==> src/rtl/sram_stream_reader_pkg.sv <==
// rtl/sram_stream_reader_pkg.sv - shared state encodings and buffer depth for the SRAM stream reader
package sram_stream_reader_pkg;

   typedef enum logic [1:0] {
      S_IDLE  = 2'd0,
      S_RUN   = 2'd1,
      S_DRAIN = 2'd2
   } state_t;

   // Two slots: one word being presented plus one returning from the SRAM
   localparam int BUF_DEPTH = 2;
   localparam int BUF_PTR_W = $clog2(BUF_DEPTH);

endpackage

==> src/rtl/sram_stream_buf.sv <==
// rtl/sram_stream_buf.sv - 2-entry synchronous FIFO holding returned SRAM words, with flush
module sram_stream_buf
   import sram_stream_reader_pkg::*;
#(
   parameter int WIDTH = 32
) (
   input  logic             clk,
   input  logic             rst,
   input  logic             push,
   input  logic [WIDTH-1:0] push_data,
   input  logic             pop,
   input  logic             flush,
   output logic [WIDTH-1:0] head_data,
   output logic             head_valid,
   output logic [1:0]       occupancy
);

   logic [WIDTH-1:0]     mem [BUF_DEPTH];
   logic [BUF_PTR_W-1:0] wr_ptr;
   logic [BUF_PTR_W-1:0] rd_ptr;
   logic [1:0]           count;

   // Storage and pointers; flush drops everything including a same-cycle push
   always_ff @(posedge clk or posedge rst) begin
      if (rst) begin
         for (int i = 0; i < BUF_DEPTH; i++) begin
            mem[i] <= '0;
         end
         wr_ptr <= '0;
         rd_ptr <= '0;
         count  <= '0;
      end else if (flush) begin
         wr_ptr <= '0;
         rd_ptr <= '0;
         count  <= '0;
      end else begin
         if (push) begin
            mem[wr_ptr] <= push_data;
            wr_ptr      <= wr_ptr + BUF_PTR_W'(1);
         end
         if (pop) begin
            rd_ptr <= rd_ptr + BUF_PTR_W'(1);
         end
         count <= count + {1'b0, push} - {1'b0, pop};
      end
   end

   assign head_data  = mem[rd_ptr];
   assign head_valid = (count != 2'd0);
   assign occupancy  = count;

endmodule

==> src/rtl/sram_stream_reader.sv <==
// rtl/sram_stream_reader.sv - streams len words from a sync-read SRAM onto a valid/ready stream (option: SRAM_STREAM_READER_LOOP_EN)
module sram_stream_reader
   import sram_stream_reader_pkg::*;
#(
   parameter int WIDTH      = 32,
   parameter int ADDR_WIDTH = 11
) (
   input  logic                  clk,
   input  logic                  rst,
   input  logic                  start,
`ifdef SRAM_STREAM_READER_LOOP_EN
   input  logic                  loop,
`endif
   input  logic [ADDR_WIDTH-1:0] start_addr,
   input  logic [ADDR_WIDTH:0]   len,
   input  logic                  abort,
   output logic                  busy,
   output logic                  done,
   output logic                  sram_ren,
   output logic [ADDR_WIDTH-1:0] sram_addr,
   input  logic [WIDTH-1:0]      sram_rdata,
   output logic [WIDTH-1:0]      out_data,
   output logic                  out_valid,
   input  logic                  out_ready
);

   state_t                state;
   logic [ADDR_WIDTH-1:0] cur_addr;
   logic [ADDR_WIDTH:0]   remaining;
   logic                  inflight;
   logic [1:0]            occ;
   logic                  pop;
   logic [2:0]            level;

`ifdef SRAM_STREAM_READER_LOOP_EN
   logic                  loop_q;
   logic [ADDR_WIDTH-1:0] base_addr;
   logic [ADDR_WIDTH:0]   len_q;
`endif

   assign pop = out_valid && out_ready;

   // Slots committed after this edge; a read may issue only if its data is guaranteed a slot
   assign level     = {1'b0, occ} + {2'b00, inflight} - {2'b00, pop};
   assign sram_ren  = (state == S_RUN) && (level < 3'd2);
   assign sram_addr = cur_addr;
   assign busy      = (state != S_IDLE);

   sram_stream_buf #(
      .WIDTH(WIDTH)
   ) u_buf (
      .clk       (clk),
      .rst       (rst),
      .push      (inflight),
      .push_data (sram_rdata),
      .pop       (pop),
      .flush     (abort),
      .head_data (out_data),
      .head_valid(out_valid),
      .occupancy (occ)
   );

   // Transfer FSM with address/count bookkeeping and the one-deep in-flight tracker
   always_ff @(posedge clk or posedge rst) begin
      if (rst) begin
         state     <= S_IDLE;
         cur_addr  <= '0;
         remaining <= '0;
         inflight  <= 1'b0;
         done      <= 1'b0;
`ifdef SRAM_STREAM_READER_LOOP_EN
         loop_q    <= 1'b0;
         base_addr <= '0;
         len_q     <= '0;
`endif
      end else begin
         done     <= 1'b0;
         inflight <= sram_ren;
         if (abort) begin
            state    <= S_IDLE;
            inflight <= 1'b0;
         end else begin
            case (state)
               S_IDLE: begin
                  if (start) begin
                     if (len == '0) begin
                        done <= 1'b1;
                     end else begin
                        state     <= S_RUN;
                        cur_addr  <= start_addr;
                        remaining <= len;
`ifdef SRAM_STREAM_READER_LOOP_EN
                        loop_q    <= loop;
                        base_addr <= start_addr;
                        len_q     <= len;
`endif
                     end
                  end
               end
               S_RUN: begin
                  if (sram_ren) begin
                     cur_addr  <= cur_addr + ADDR_WIDTH'(1);
                     remaining <= remaining - (ADDR_WIDTH+1)'(1);
                     if (remaining == (ADDR_WIDTH+1)'(1)) begin
`ifdef SRAM_STREAM_READER_LOOP_EN
                        if (loop_q) begin
                           cur_addr  <= base_addr;
                           remaining <= len_q;
                        end else begin
                           state <= S_DRAIN;
                        end
`else
                        state <= S_DRAIN;
`endif
                     end
                  end
               end
               S_DRAIN: begin
                  if (pop && (occ == 2'd1) && !inflight) begin
                     state <= S_IDLE;
                     done  <= 1'b1;
                  end
               end
               default: state <= S_IDLE;
            endcase
         end
      end
   end

endmodule

==> config.mk <==
export PLATFORM = asap7
export DESIGN_NAME = sram_stream_reader
export DESIGN_NICKNAME = d
export VERILOG_FILES = /design/src/rtl/sram_stream_reader_pkg.sv /design/src/rtl/sram_stream_buf.sv /design/src/rtl/sram_stream_reader.sv
export SDC_FILE = /design/constraint.sdc
export NUM_CORES = 1
export LEC_CHECK = 0
export BUFFER_PORTS_ARGS = -buffer_cell BUFx4_ASAP7_75t_R
export CAP_MARGIN = 10
export CORE_MARGIN = 3
export CORE_UTILIZATION = 55
export CORNER = TC
export DETAILED_ROUTE_END_ITERATION = 10
export GPL_TIMING_DRIVEN = 0
export PLACE_DENSITY = 0.79
export SLEW_MARGIN = 20
export SYNTH_ARGS = -nofsm -noshare
export SYNTH_HDL_FRONTEND = slang
export SYNTH_HIERARCHICAL = 1
export SYNTH_MINIMUM_KEEP_SIZE = 0
export SYNTH_SLANG_ARGS = --single-unit
==> constraint.sdc <==
# times in ps, capacitances in fF
create_clock -name clk -period 360 [get_ports clk]
set_input_delay 36 -clock clk [delete_from_list [all_inputs] [get_ports clk]]
set_output_delay 36 -clock clk [all_outputs]
set_load 3 [all_outputs]
Word level (Yosys, flattened, before mapping)
Index checks and enable logic that the tools add are counted.
{"block": "classes", "n_addsub": 8, "bitwise": 3, "n_eq_ne": 12, "muxes": 32, "n_reduce_logical": 16, "n_lt_le_gt_ge": 4}
{"cell": "$mux 32", "count": 4}
{"cell": "$bwmux 64", "count": 1}
{"cell": "$mux 12", "count": 3}
{"cell": "$mux 11", "count": 3}
{"cell": "$demux 32 s1", "count": 1}
{"cell": "$pmux 12 s2", "count": 1}
{"cell": "$pmux 11 s2", "count": 1}
{"cell": "$mux 2", "count": 7}
{"cell": "$eq 12x1->1 const B", "count": 1}
{"cell": "$logic_not 12->1", "count": 1}
{"cell": "$ne 3x3->1 const B", "count": 4}
{"cell": "$sub 12x1->12 const B", "count": 1}
{"cell": "$add 11x1->11 const B", "count": 1}
{"cell": "$reduce_and 5->1", "count": 2}
{"cell": "$reduce_bool 2->1", "count": 5}
{"cell": "$mux 1", "count": 9}
{"cell": "$ne 2x2->1 const B", "count": 3}
{"cell": "$pmux 2 s3", "count": 1}
{"cell": "$logic_and 1x1->1", "count": 5}
{"cell": "$eq 2x1->1 const B", "count": 2}
{"cell": "$ge 2x2->1 const B", "count": 2}
{"cell": "$not 1->2", "count": 2}
{"cell": "$add 2x1->3", "count": 1}
{"cell": "$lt 3x2->1 const B", "count": 1}
{"cell": "other kinds (12)", "count": 13}
{"block": "totals", "register_bits": 95, "wordCells": 85, "inputBits": 60, "output_inout_bits": 47}

Logic depth before layout (Yosys ltp)
Gate-level depths: netlist of the first run.
{"block": "logic_depth", "ltp_word": 8, "depth_mapped": 8, "depth_no_buf": 7}

Modules after synthesis
The synthesis of the first run kept the hierarchy.
{"module": "sram_stream_buf", "instances": 1, "area_per_inst_um2": 50.447, "cells_each": 336, "seq_area_each_um2": 25.777}
{"module": "sram_stream_reader", "instances": 1, "area_per_inst_um2": 30.268, "cells_each": 226, "seq_area_each_um2": 10.235}

Least setup slack after synthesis of the first run
No wires, ideal clock.
{"block": "synth_timing", "path_kind": "register to register", "from": "register u_buf.count[1], in the netlist u_buf/occupancy[1]", "to": "register remaining[10]", "setup_time_ps": 28.5, "n_path_buf": 2, "path_stages_with_launch": 9, "synth_period_minus_slack_ps": 330.4, "required_time_ps": 331.5, "arrival_time_ps": 301.9, "path_slack_ps": 29.6, "cell_sequence": "DFFASRHQNx1 > NAND2x1 > NAND2x2 > OR4x1 > OA211x2 > BUFx4f > BUFx2 > OA211x2 > OAI22x1"}
{"block": "synth_between", "elab_chain_len": 7, "elab_cells_between_ends": 8, "cone_classes": "add/sub (2); order compare (1); eq/ne (1); reduce/logical (4)"}
{"element": "start, declared", "line": "sram_stream_buf.sv:21", "source": "logic [1:0] count;"}
{"element": "start signal, assigned", "line": "sram_stream_buf.sv:44", "source": "count <= count + {1'b0, push} - {1'b0, pop};"}
{"element": "$reduce_bool 2->1", "line": "sram_stream_buf.sv:49", "source": "assign head_valid = (count != 2'd0);"}
{"element": "named net out_valid", "line": "sram_stream_reader.sv:23", "source": "output logic out_valid,"}
{"element": "$logic_and 1x1->1", "line": "sram_stream_reader.sv:41", "source": "assign pop = out_valid && out_ready;"}
{"element": "$sub 3x1->3", "line": "sram_stream_reader.sv:44", "source": "assign level = {1'b0, occ} + {2'b00, inflight} - {2'b00, pop};"}
{"element": "$lt 3x2->1", "line": "sram_stream_reader.sv:45", "source": "assign sram_ren = (state == S_RUN) && (level < 3'd2);"}
{"element": "$logic_and 1x1->1", "line": "sram_stream_reader.sv:45"}
{"element": "$ne 2x2->1 (no line)"}
{"element": "$reduce_and 5->1 (no line)"}
{"element": "end signal, assigned", "line": "sram_stream_reader.sv:91", "source": "remaining <= len;"}
{"element": "end signal, assigned", "line": "sram_stream_reader.sv:103", "source": "remaining <= remaining - (ADDR_WIDTH+1)'(1);"}
{"element": "end, declared", "line": "sram_stream_reader.sv:29", "source": "logic [ADDR_WIDTH:0] remaining;"}
The timed path passes the listed nets, and every way through them passes these cells.
A chain may end at the register's enable or synchronous reset.

Worst setup path in the final report of the first run
{"block": "layout_timing", "from": "register state[1]", "to": "output sram_ren"}
{"block": "layout_between", "elab_chain_len": 2}
{"element": "start, declared", "line": "sram_stream_reader.sv:27", "source": "state_t state;"}
{"element": "start signal, assigned", "line": "sram_stream_reader.sv:66", "source": "state <= S_IDLE;"}
{"element": "start signal, assigned", "line": "sram_stream_reader.sv:80", "source": "state <= S_IDLE;"}
{"element": "start signal, assigned", "line": "sram_stream_reader.sv:89", "source": "state <= S_RUN;"}
{"element": "$eq 2x1->1", "line": "sram_stream_reader.sv:45"}
{"element": "$logic_and 1x1->1", "line": "sram_stream_reader.sv:45"}
{"element": "end, declared", "line": "sram_stream_reader.sv:19", "source": "output logic sram_ren,"}
No other way between the ends.

==> results of run 1 <==
==> where the power goes <==
part / internal (µW) / switching (µW) / leakage, µW
Combinational: 489 / 397 / 0.0614
Clock: 80.4 / 95.2 / 0.00200
Sequential: 512 / 122 / 0.0176
Total: 1080 / 615 / 0.0810
==> final timing paths <==
check | cells past startpoint | from | slack, ps | to
worst max-delay path | 5 | state[1]$_DFFE_PP0P_ | 11 | sram_ren
worst min-delay path | 3 | rst | 12 | u_buf/mem[3]$_DFFE_PP0P_
worst max register to register | 8 | u_buf/occupancy[1]$_DFF_PP0_ | 15 | sram_addr[8]$_DFFE_PP0P_
worst min register to register | 1 | remaining[10]$_DFFE_PP0P_ | 55 | remaining[10]$_DFFE_PP0P_
max in group asynchronous | 5 | rst | 255 | remaining[4]$_DFFE_PP0P_
min in group clk | 4 | start_addr[4] | 12 | sram_addr[4]$_DFFE_PP0P_
==> flip-flops by register name, indices dropped and copies added, names as in the netlist <==
name             flops
done                 1
inflight             1
remaining           12
sram_addr           11
state                2
u_buf/mem           64
u_buf/occupancy      2
u_buf/rd_ptr         1
u_buf/wr_ptr         1
==> area by class of cell <==
class / instances / area [µm²]
Timing Repair Buffer: 162 / 15.4
Fill cell: 742 / 35.6
Inverter: 66 / 2.96
Clock buffer: 13 / 1.57
Sequential cell: 95 / 36.0
Buffer: 36 / 4.46
Multi-Input combinational cell: 361 / 37.1
Tap cell: 86 / 2.51
Tie cell: 95 / 4.16
==> cells in the mapped netlist, types with 8 or more instances <==
master	n
AND2x2_ASAP7_75t_R	11
AND3x1_ASAP7_75t_R	14
AO21x1_ASAP7_75t_R	11
AOI21x1_ASAP7_75t_R	13
BUFx2_ASAP7_75t_R	17
DFFASRHQNx1_ASAP7_75t_R	95
INVx1_ASAP7_75t_R	64
NAND2x1_ASAP7_75t_R	101
NOR2x1_ASAP7_75t_R	9
OA211x2_ASAP7_75t_R	24
OA21x2_ASAP7_75t_R	105
OAI21x1_ASAP7_75t_R	8
OAI22x1_ASAP7_75t_R	14
OR3x1_ASAP7_75t_R	9
==> cell families (layout without fill, tap and decap cells) <==
kind of cell           count (synthesis)  in the layout  share of synthesized area, %
AO/OA/AOI/OAI                        191            191                          26.4
other                                  2             95                         0.108
buffers and inverters                104            277                          9.34
flip-flops                            95             95                          44.6
XOR/XNOR                               4              4                         0.795
AND/OR/NAND/NOR                      166            166                          18.7
==> routing by layer <==
metal / global-route usage, % / wire, µm
M5: 2.75 / 92
M6: 0 / 0
M3: 15.3 / 998
M4: 3.82 / 289
M7: 0 / 0
M2: 14.3 / 630
==> through the flow <==
stage | cells | utilization (%)
final | 914 | 74.5
after global routing | 914 | 74.5
after CTS | 913 | 74.3
after detailed placement | 848 | 70.4
after global placement | 847 | 70.2
after floorplan | 655 | -
==> critical path: stages (launching register included) <==
cell and delay, ps:
DFFASRHQNx1_ASAP7_75t_R 75, BUFx2_ASAP7_75t_R 43, AND2x2_ASAP7_75t_R 38, BUFx2_ASAP7_75t_R 38, AND2x2_ASAP7_75t_R 31, BUFx6f_ASAP7_75t_R 18
==> what timing repair did <==
| action | 4_1_cts | 5_1_grt |
|---|---|---|
| hold buffers | 47 | 0 |
| setup endpoints to repair | 1 | 14 |
| setup buffers | 6 | 0 |
| resized for setup | 1 | 5 |
| endpoints found under the hold margin | 96 | 0 |
| pin swaps | 2 | 3 |
==> reports/qor.txt, run 1 <==
Violation count after the first detailed-routing iteration = 143
Register bit total from synthesis = 95
Maximum fanout count along the critical path = 10
Maximum number of pins on one net before global-route repair = 37
Worst Path Class, Setup = flop to primary output
Min-Delay Path Class = input port to asynchronous set/reset pin
Vias in the first global route = 5967
Synth area leaders = DFFASRHQNx1_ASAP7_75t_R, OA21x2_ASAP7_75t_R, NAND2x1_ASAP7_75t_R
Clock-pin slew on the worst setup and hold paths = 25 ps
Maximum buffer depth of the clock tree = 2
Number of maximum-capacitance constraint violations = 0
# H-tree levels = 3
Die area = 328 µm²
Power consumption = 1700 µW
Most common cell after layout, fill and taps aside = BUFx4_ASAP7_75t_R
Detailed-placement wirelength estimate = 1.51 mm
Die width = 18.1 µm
Most frequent cells in the layout = BUFx4_ASAP7_75t_R, OA21x2_ASAP7_75t_R, NAND2x1_ASAP7_75t_R
Worst setup EP type = primary output
Port Buffer Count = 106
Share of flip-flops with an asynchronous set or reset = 100%
Clock tree skew after final layout = 5.14 ps
Inserted Clock Buffers = 9
Placement Setup Slack = 18.1 ps
Yosys cell types = 37
Remaining number of nets flagged by the antenna check after routing = 0
Summed instance area of the synthesized netlist = 80.7 µm²
Syn Area/Cell = 0.144 µm²
Endpoints failing hold = 0
Std cell rows = 43
IR Drop Worst-Case VDD = 6.87 mV
ANT cells = 0
Routability cong. = 0.538
Highest Clock Rate = 2870 MHz
Data arrival time of the critical path = 313 ps
Synth warn = 33
Accumulated negative setup slack = 0 ps
CP Launch Type = flop
Share of cells above drive strength 1 = 45.0%
CP required = 324 ps
Final setup violation count = 0
Normalized max-slew margin = 64.2%
Measured slew at the worst slew-check pin = 114 ps
Final wirelength = 2.01 mm
Post-route standard cell area excluding fillers = 104 µm²
Io pins = 107
Unrepaired setup endpoints after global routing = no
CTS sink cnt = 95
Synthesized netlist cell count = 562
Number of remaining DRC errors = 0
Worst slack on hold paths = 12.2 ps
Cell area power density = 16300 nW/µm²
Leakage = 0.0810 µW
Standard cell area after detailed placement = 98.5 µm²
Detailed-route wire length per cell = 2.20 µm
Vertical die dimension = 18.1 µm
Fin. max-slew vios = 0
Detailed-routing iteration count for the pre-antenna-repair pass = 4
Sequential cell area fraction in the yosys report = 44.6%
Vias/cell = 6.81
Minimum period implied by the final worst setup slack = 349 ps
Cell type with the largest total area after synthesis = DFFASRHQNx1_ASAP7_75t_R
Status = complete, no violations
Crit share post-route = 96.9%
Global-route wire length before repair = 3.13 mm
GRT overflow = 0
Share of the synthesized area in the top cell type = 44.6%
Number of nets in the finished design = 886
Dominant register cell in the synthesized netlist = DFFASRHQNx1_ASAP7_75t_R
Cell at the root of the clock tree = BUFx4_ASAP7_75t_R
Core box area = 140 µm²
Total vias in the final route = 6224
Clock tree from TritonCTS = done
Synthesis-to-layout area growth = 29.1%
Initial core utilization = 57.7%
GR Util All Layers = 7.42%
Latest clock arrival within the worst-skew pair = 65 ps
Final worst setup slack = 11.1 ps
Note: power is estimated with default switching activity, not from simulation.
==> run 2, diff against run 1 <==
GPL_TIMING_DRIVEN = unset   (was 0)
==> reports/qor.txt, run 2 (synthesized netlist as in run 1, its figures left out) <==
Inserted Clock Buffers = 9
Number of maximum-capacitance constraint violations = 0
Detailed-routing iteration count for the pre-antenna-repair pass = 4
Fin. max-slew vios = 0
CTS sink cnt = 95
Slowest-stage cell, CP = DFFASRHQNx1_ASAP7_75t_R
Min-Delay Path Class = input port to asynchronous set/reset pin
Minimum period implied by the final worst setup slack = 349 ps
Maximum buffer depth of the clock tree = 2
Vertical die dimension = 18.1 µm
Flip-flop count of the largest register, all copies and words added = 64
Maximum fanout count along the critical path = 17
Global-route wire length before repair = 2.86 mm
Most frequent cells in the layout = BUFx4_ASAP7_75t_R, OA21x2_ASAP7_75t_R, NAND2x1_ASAP7_75t_R
Number of remaining DRC errors = 0
Final wirelength = 1.84 mm
Unrepaired setup endpoints after global routing = no
Worst setup EP type = flop
Io pins = 107
GRT overflow = 0
Most frequent cell on the critical path = BUFx3_ASAP7_75t_R
Cell at the root of the clock tree = BUFx4_ASAP7_75t_R
# H-tree levels = 3
Remaining number of nets flagged by the antenna check after routing = 0
Core box area = 140 µm²
Clock tree skew after final layout = 3.58 ps
Accumulated negative setup slack = 0 ps
Crit share post-route = 97.0%
Vias in the first global route = 5674
Violation count after the first detailed-routing iteration = 166
Cell area power density = 16500 nW/µm²
Most common cell after layout, fill and taps aside = BUFx4_ASAP7_75t_R
Share of the core filled with cells = 71.8%
Leakage = 0.0726 µW
Endpoints failing hold = 0
Normalized max-slew margin = 47.2%
Worst slack on hold paths = 9.50 ps
Maximum number of pins on one net before global-route repair = 65
Max incr delay on CP = 77 ps
Std cell rows = 43
Detailed-route wire length per cell = 2.07 µm
CP required = 408 ps
Clock tree from TritonCTS = done
Detailed-placement wirelength estimate = 1.33 mm
Vias/cell = 6.72
Final setup violation count = 0
Latest clock arrival within the worst-skew pair = 65 ps
GR Util All Layers = 6.73%
Synthesis-to-layout area growth = 24.4%
CP Launch Type = flop
Die width = 18.1 µm
Number of nets in the finished design = 860
Die area = 328 µm²
Routability cong. = 0.559
Port Buffer Count = 106
Highest Clock Rate = 2870 MHz
Total vias in the final route = 5969
Status = complete, no violations
IR Drop Worst-Case VDD = 7.17 mV
Clock-pin slew on the worst setup and hold paths = 26 ps
Critical path, cell by cell = NAND2x1 -> NAND2x2 -> OR4x1 -> OA211x2 -> BUFx3 -> OAI21x1 -> BUFx3 -> OA22x2
ANT cells = 0
Data arrival time of the critical path = 397 ps
Register with the most flip-flops = u_buf/mem
Initial core utilization = 57.7%
Share of cells above drive strength 1 = 43.1%
Worst Path Class, Setup = flop to flop
Measured slew at the worst slew-check pin = 169 ps
[run 2: what timing repair did]
action	in CTS	in global routing
setup buffers	2	5
gates resized for setup	0	1
endpoints found under the hold margin	80	7
pin swaps	1	3
hold buffers	45	1
setup endpoints to repair	1	1
[run 2: worst paths after layout]
check | slack (ps) | cells past startpoint | to | from
worst max-delay path | 11 | 8 | sram_addr[0]$_DFFE_PP0P_ | u_buf/occupancy[0]$_DFF_PP0_
worst min-delay path | 9 | 3 | sram_addr[10]$_DFFE_PP0P_ | rst
worst max register to register | 11 | 8 | sram_addr[0]$_DFFE_PP0P_ | u_buf/occupancy[0]$_DFF_PP0_
worst min register to register | 56 | 1 | remaining[10]$_DFFE_PP0P_ | remaining[10]$_DFFE_PP0P_
max in group asynchronous | 237 | 4 | u_buf/mem[48]$_DFFE_PP0P_ | rst
min in group clk | 10 | 3 | u_buf/occupancy[1]$_DFF_PP0_ | abort
[run 2: power by group]
group,switching [µW],internal [µW],total [µW]
combinational,386,472,858
clock,95.6,63.5,159
sequential,124,512,636
[run 2: through the flow]
step,cells,power (µW),setup slack [ps],instance area (µm²)
finish,888,1650,11.0,100
global placement,820,1470,28.9,94.8
CTS,880,1660,2.07,99.6
global route,888,1720,0.137,100
detailed placement,820,1490,23.6,94.8
floorplan,655,1270,29.6,84.8
[run 2: final cells by class]
class / count / area [µm²]
flip-flops and latches: 95 / 36.0
multi-input cells: 361 / 37.1
tie cells: 95 / 4.16
clock buffers: 12 / 1.27
inverters: 66 / 2.93
well taps: 86 / 2.51
repair buffers: 172 / 16.4
fillers: 724 / 39.4
clock inverters: 1 / 0.0729
[run 2: critical path: cells and delay by family, from the launching register on]
family / cells / cell delay [ps]
buffers and inverters: 2 / 70
flip-flops: 1 / 77
AND/OR/NAND/NOR: 3 / 85
AO/OA/AOI/OAI: 3 / 94
[run 2: layer usage]
metal  up-vias  GRT usage, %  routed length, µm
M1        2265             -                  -
M2        3233          13.5                602
M3         398          13.1                897
M4          73          3.28                231
M5           0          3.17                109
M6           0             0                  0
M7           -             0                  0
==> run 3, diff against run 2 <==
clock period = 410 ps   (was 360 ps; I/O delays follow)
==> reports/qor.txt, run 3 (synthesized netlist as in run 1, its figures left out) <==
Fin. max-slew vios = 0
Maximum buffer depth of the clock tree = 2
Core box area = 140 µm²
Clock tree skew after final layout = 4.59 ps
Number of remaining DRC errors = 0
Cell area power density = 14600 nW/µm²
Cell at the root of the clock tree = BUFx4_ASAP7_75t_R
Combinational Power Share = 51.1%
Timing startpoint of the critical path = u_buf/occupancy[0]$_DFF_PP0_
Final setup violation count = 0
Die width = 18.1 µm
Share of cells above drive strength 1 = 43.1%
Worst slack on hold paths = 4.40 ps
M4 Wirelength = 238 µm
Initial core utilization = 57.7%
Leakage = 0.0722 µW
Status = complete, no violations
Placement Setup Slack = 68.2 ps
Number of maximum-capacitance constraint violations = 0
Number of nets in the finished design = 857
Vertical die dimension = 18.1 µm
Clock share of power = 10.9%
Final worst setup slack = 13.3 ps
Final wirelength = 1.82 mm
Min-Delay Path Class = input port to flop
Switching Fraction = 36.4%
Reg2Reg Launch Point = u_buf/occupancy[0]$_DFF_PP0_
Hold path startpoint = start
Io pins = 107
Inserted Clock Buffers = 9
Detailed-routing wirelength on M2 = 602 µm
Detailed-routing iteration count for the pre-antenna-repair pass = 4
Total vias in the final route = 5931
Max incr delay on CP = 72 ps
Footprint of the multi-input gates = 37.1 µm²
Critical path, cell by cell = NAND2x1 -> NAND2x2 -> OR4x1 -> OA211x2 -> BUFx6f -> AND2x2 -> BUFx4
Accumulated negative setup slack = 0 ps
Detailed-placement wirelength estimate = 1.32 mm
Die area = 328 µm²
Cell Int Power = 932 µW
Clock-pin slew on the worst setup and hold paths = 28 ps
Vias in the first global route = 5359
GR Util All Layers = 6.54%
Std cell rows = 43
# H-tree levels = 3
Normalized max-slew margin = 29.1%
Routability cong. = 0.544
CP required = 369 ps
GRT overflow = 0
Worst Path Class, Setup = flop to primary output
Seq. cell area = 36.0 µm²
Endpoints failing hold = 0
Slowest-stage cell, CP = DFFASRHQNx1_ASAP7_75t_R
Worst setup EP type = primary output
Switching power of the nets = 534 µW
Register with the most flip-flops = u_buf/mem
Synthesis-to-layout area growth = 24.2%
IR Drop Worst-Case VDD = 6.32 mV
Vias/cell = 6.69
Crit share post-route = 96.8%
Most common cell after layout, fill and taps aside = BUFx4_ASAP7_75t_R
Crit-path leading delay family = simple AND/OR/NAND/NOR gates
Measured slew at the worst slew-check pin = 227 ps
Unrepaired setup endpoints after global routing = no
Remaining number of nets flagged by the antenna check after routing = 0
CTS sink cnt = 95
Most frequent cells in the layout = BUFx4_ASAP7_75t_R, OA21x2_ASAP7_75t_R, NAND2x1_ASAP7_75t_R
Latest clock arrival within the worst-skew pair = 66 ps
ANT cells = 0
Port Buffer Count = 106
Clock tree from TritonCTS = done
M3 Wirelength = 862 µm
Data arrival time of the critical path = 356 ps
Global-route wire length before repair = 2.76 mm
Violation count after the first detailed-routing iteration = 122
Buf/Inv on CP = 2
Number of inserted filler cells in the final layout = 722
Minimum period implied by the final worst setup slack = 397 ps
Maximum fanout count along the critical path = 27
Detailed-route wire length per cell = 2.05 µm
Maximum number of pins on one net before global-route repair = 69
Highest Clock Rate = 2520 MHz
Flip-flop count of the largest register, all copies and words added = 64
Portion of total power attributed to sequential cells = 38.1%
CP Launch Type = flop
[run 3: cell type report]
class | instances | area share, %
Multi-Input combinational cell | 361 | 37.0
Sequential cell | 95 | 35.9
Tie cell | 95 | 4.14
Clock buffer | 13 | 1.54
Timing Repair Buffer | 169 | 15.8
Inverter | 66 | 2.92
Tap cell | 86 | 2.50
Clock inverter | 2 | 0.160
[run 3: power by group through the flow]
stage	Clock (µW)	Sequential, µW	Combinational (µW)
after floorplan	0	554	557
after global placement	0	563	728
after detailed placement	0	567	736
after CTS	161	557	745
after global routing	169	566	785
final	159	558	748
[run 3: what timing repair did]
item | CTS | global route
resized for setup | 0 | 3
endpoints found under the hold margin | 10 | 70
setup buffers | 2 | 0
hold buffers | 6 | 40
endpoints found under the setup margin | 1 | 1
pin swaps | 0 | 1
[run 3: layer usage]
layer	track usage, %	up-vias	part of all wire [%]
M1	-	2261	-
M2	13.2	3231	33
M3	12.5	359	47
M4	3.50	80	13
M5	2.97	0	6.5
M6	0	0	0
M7	0	-	0
[run 3: worst min-delay path: cells and delay by family]
kind / cells / cell delay, ps
AND/OR/NAND/NOR: 1 / 10
buffers and inverters: 1 / 24
AO/OA/AOI/OAI: 1 / 12
[run 3: final timing paths]
kind	endpoint	slack (ps)	cells after the start
worst max-delay path	sram_ren	13	7
worst min-delay path	done$_DFF_PP0_	4	3
worst max register to register	sram_addr[0]$_DFFE_PP0P_	68	7
worst min register to register	remaining[10]$_DFFE_PP0P_	55	1
max in group asynchronous	u_buf/mem[24]$_DFFE_PP0P_	300	4
min in group asynchronous	sram_addr[9]$_DFFE_PP0P_	17	4
[run 3: per-stage QoR]
step	util, %	std cells	area, µm²	total power (µW)
after global routing	71.7	887	100	1520
after CTS	69.4	845	97.0	1460
after floorplan	-	655	84.8	1110
after detailed placement	67.7	822	94.7	1300
final	71.7	887	100	1470
after global placement	67.7	822	94.7	1290
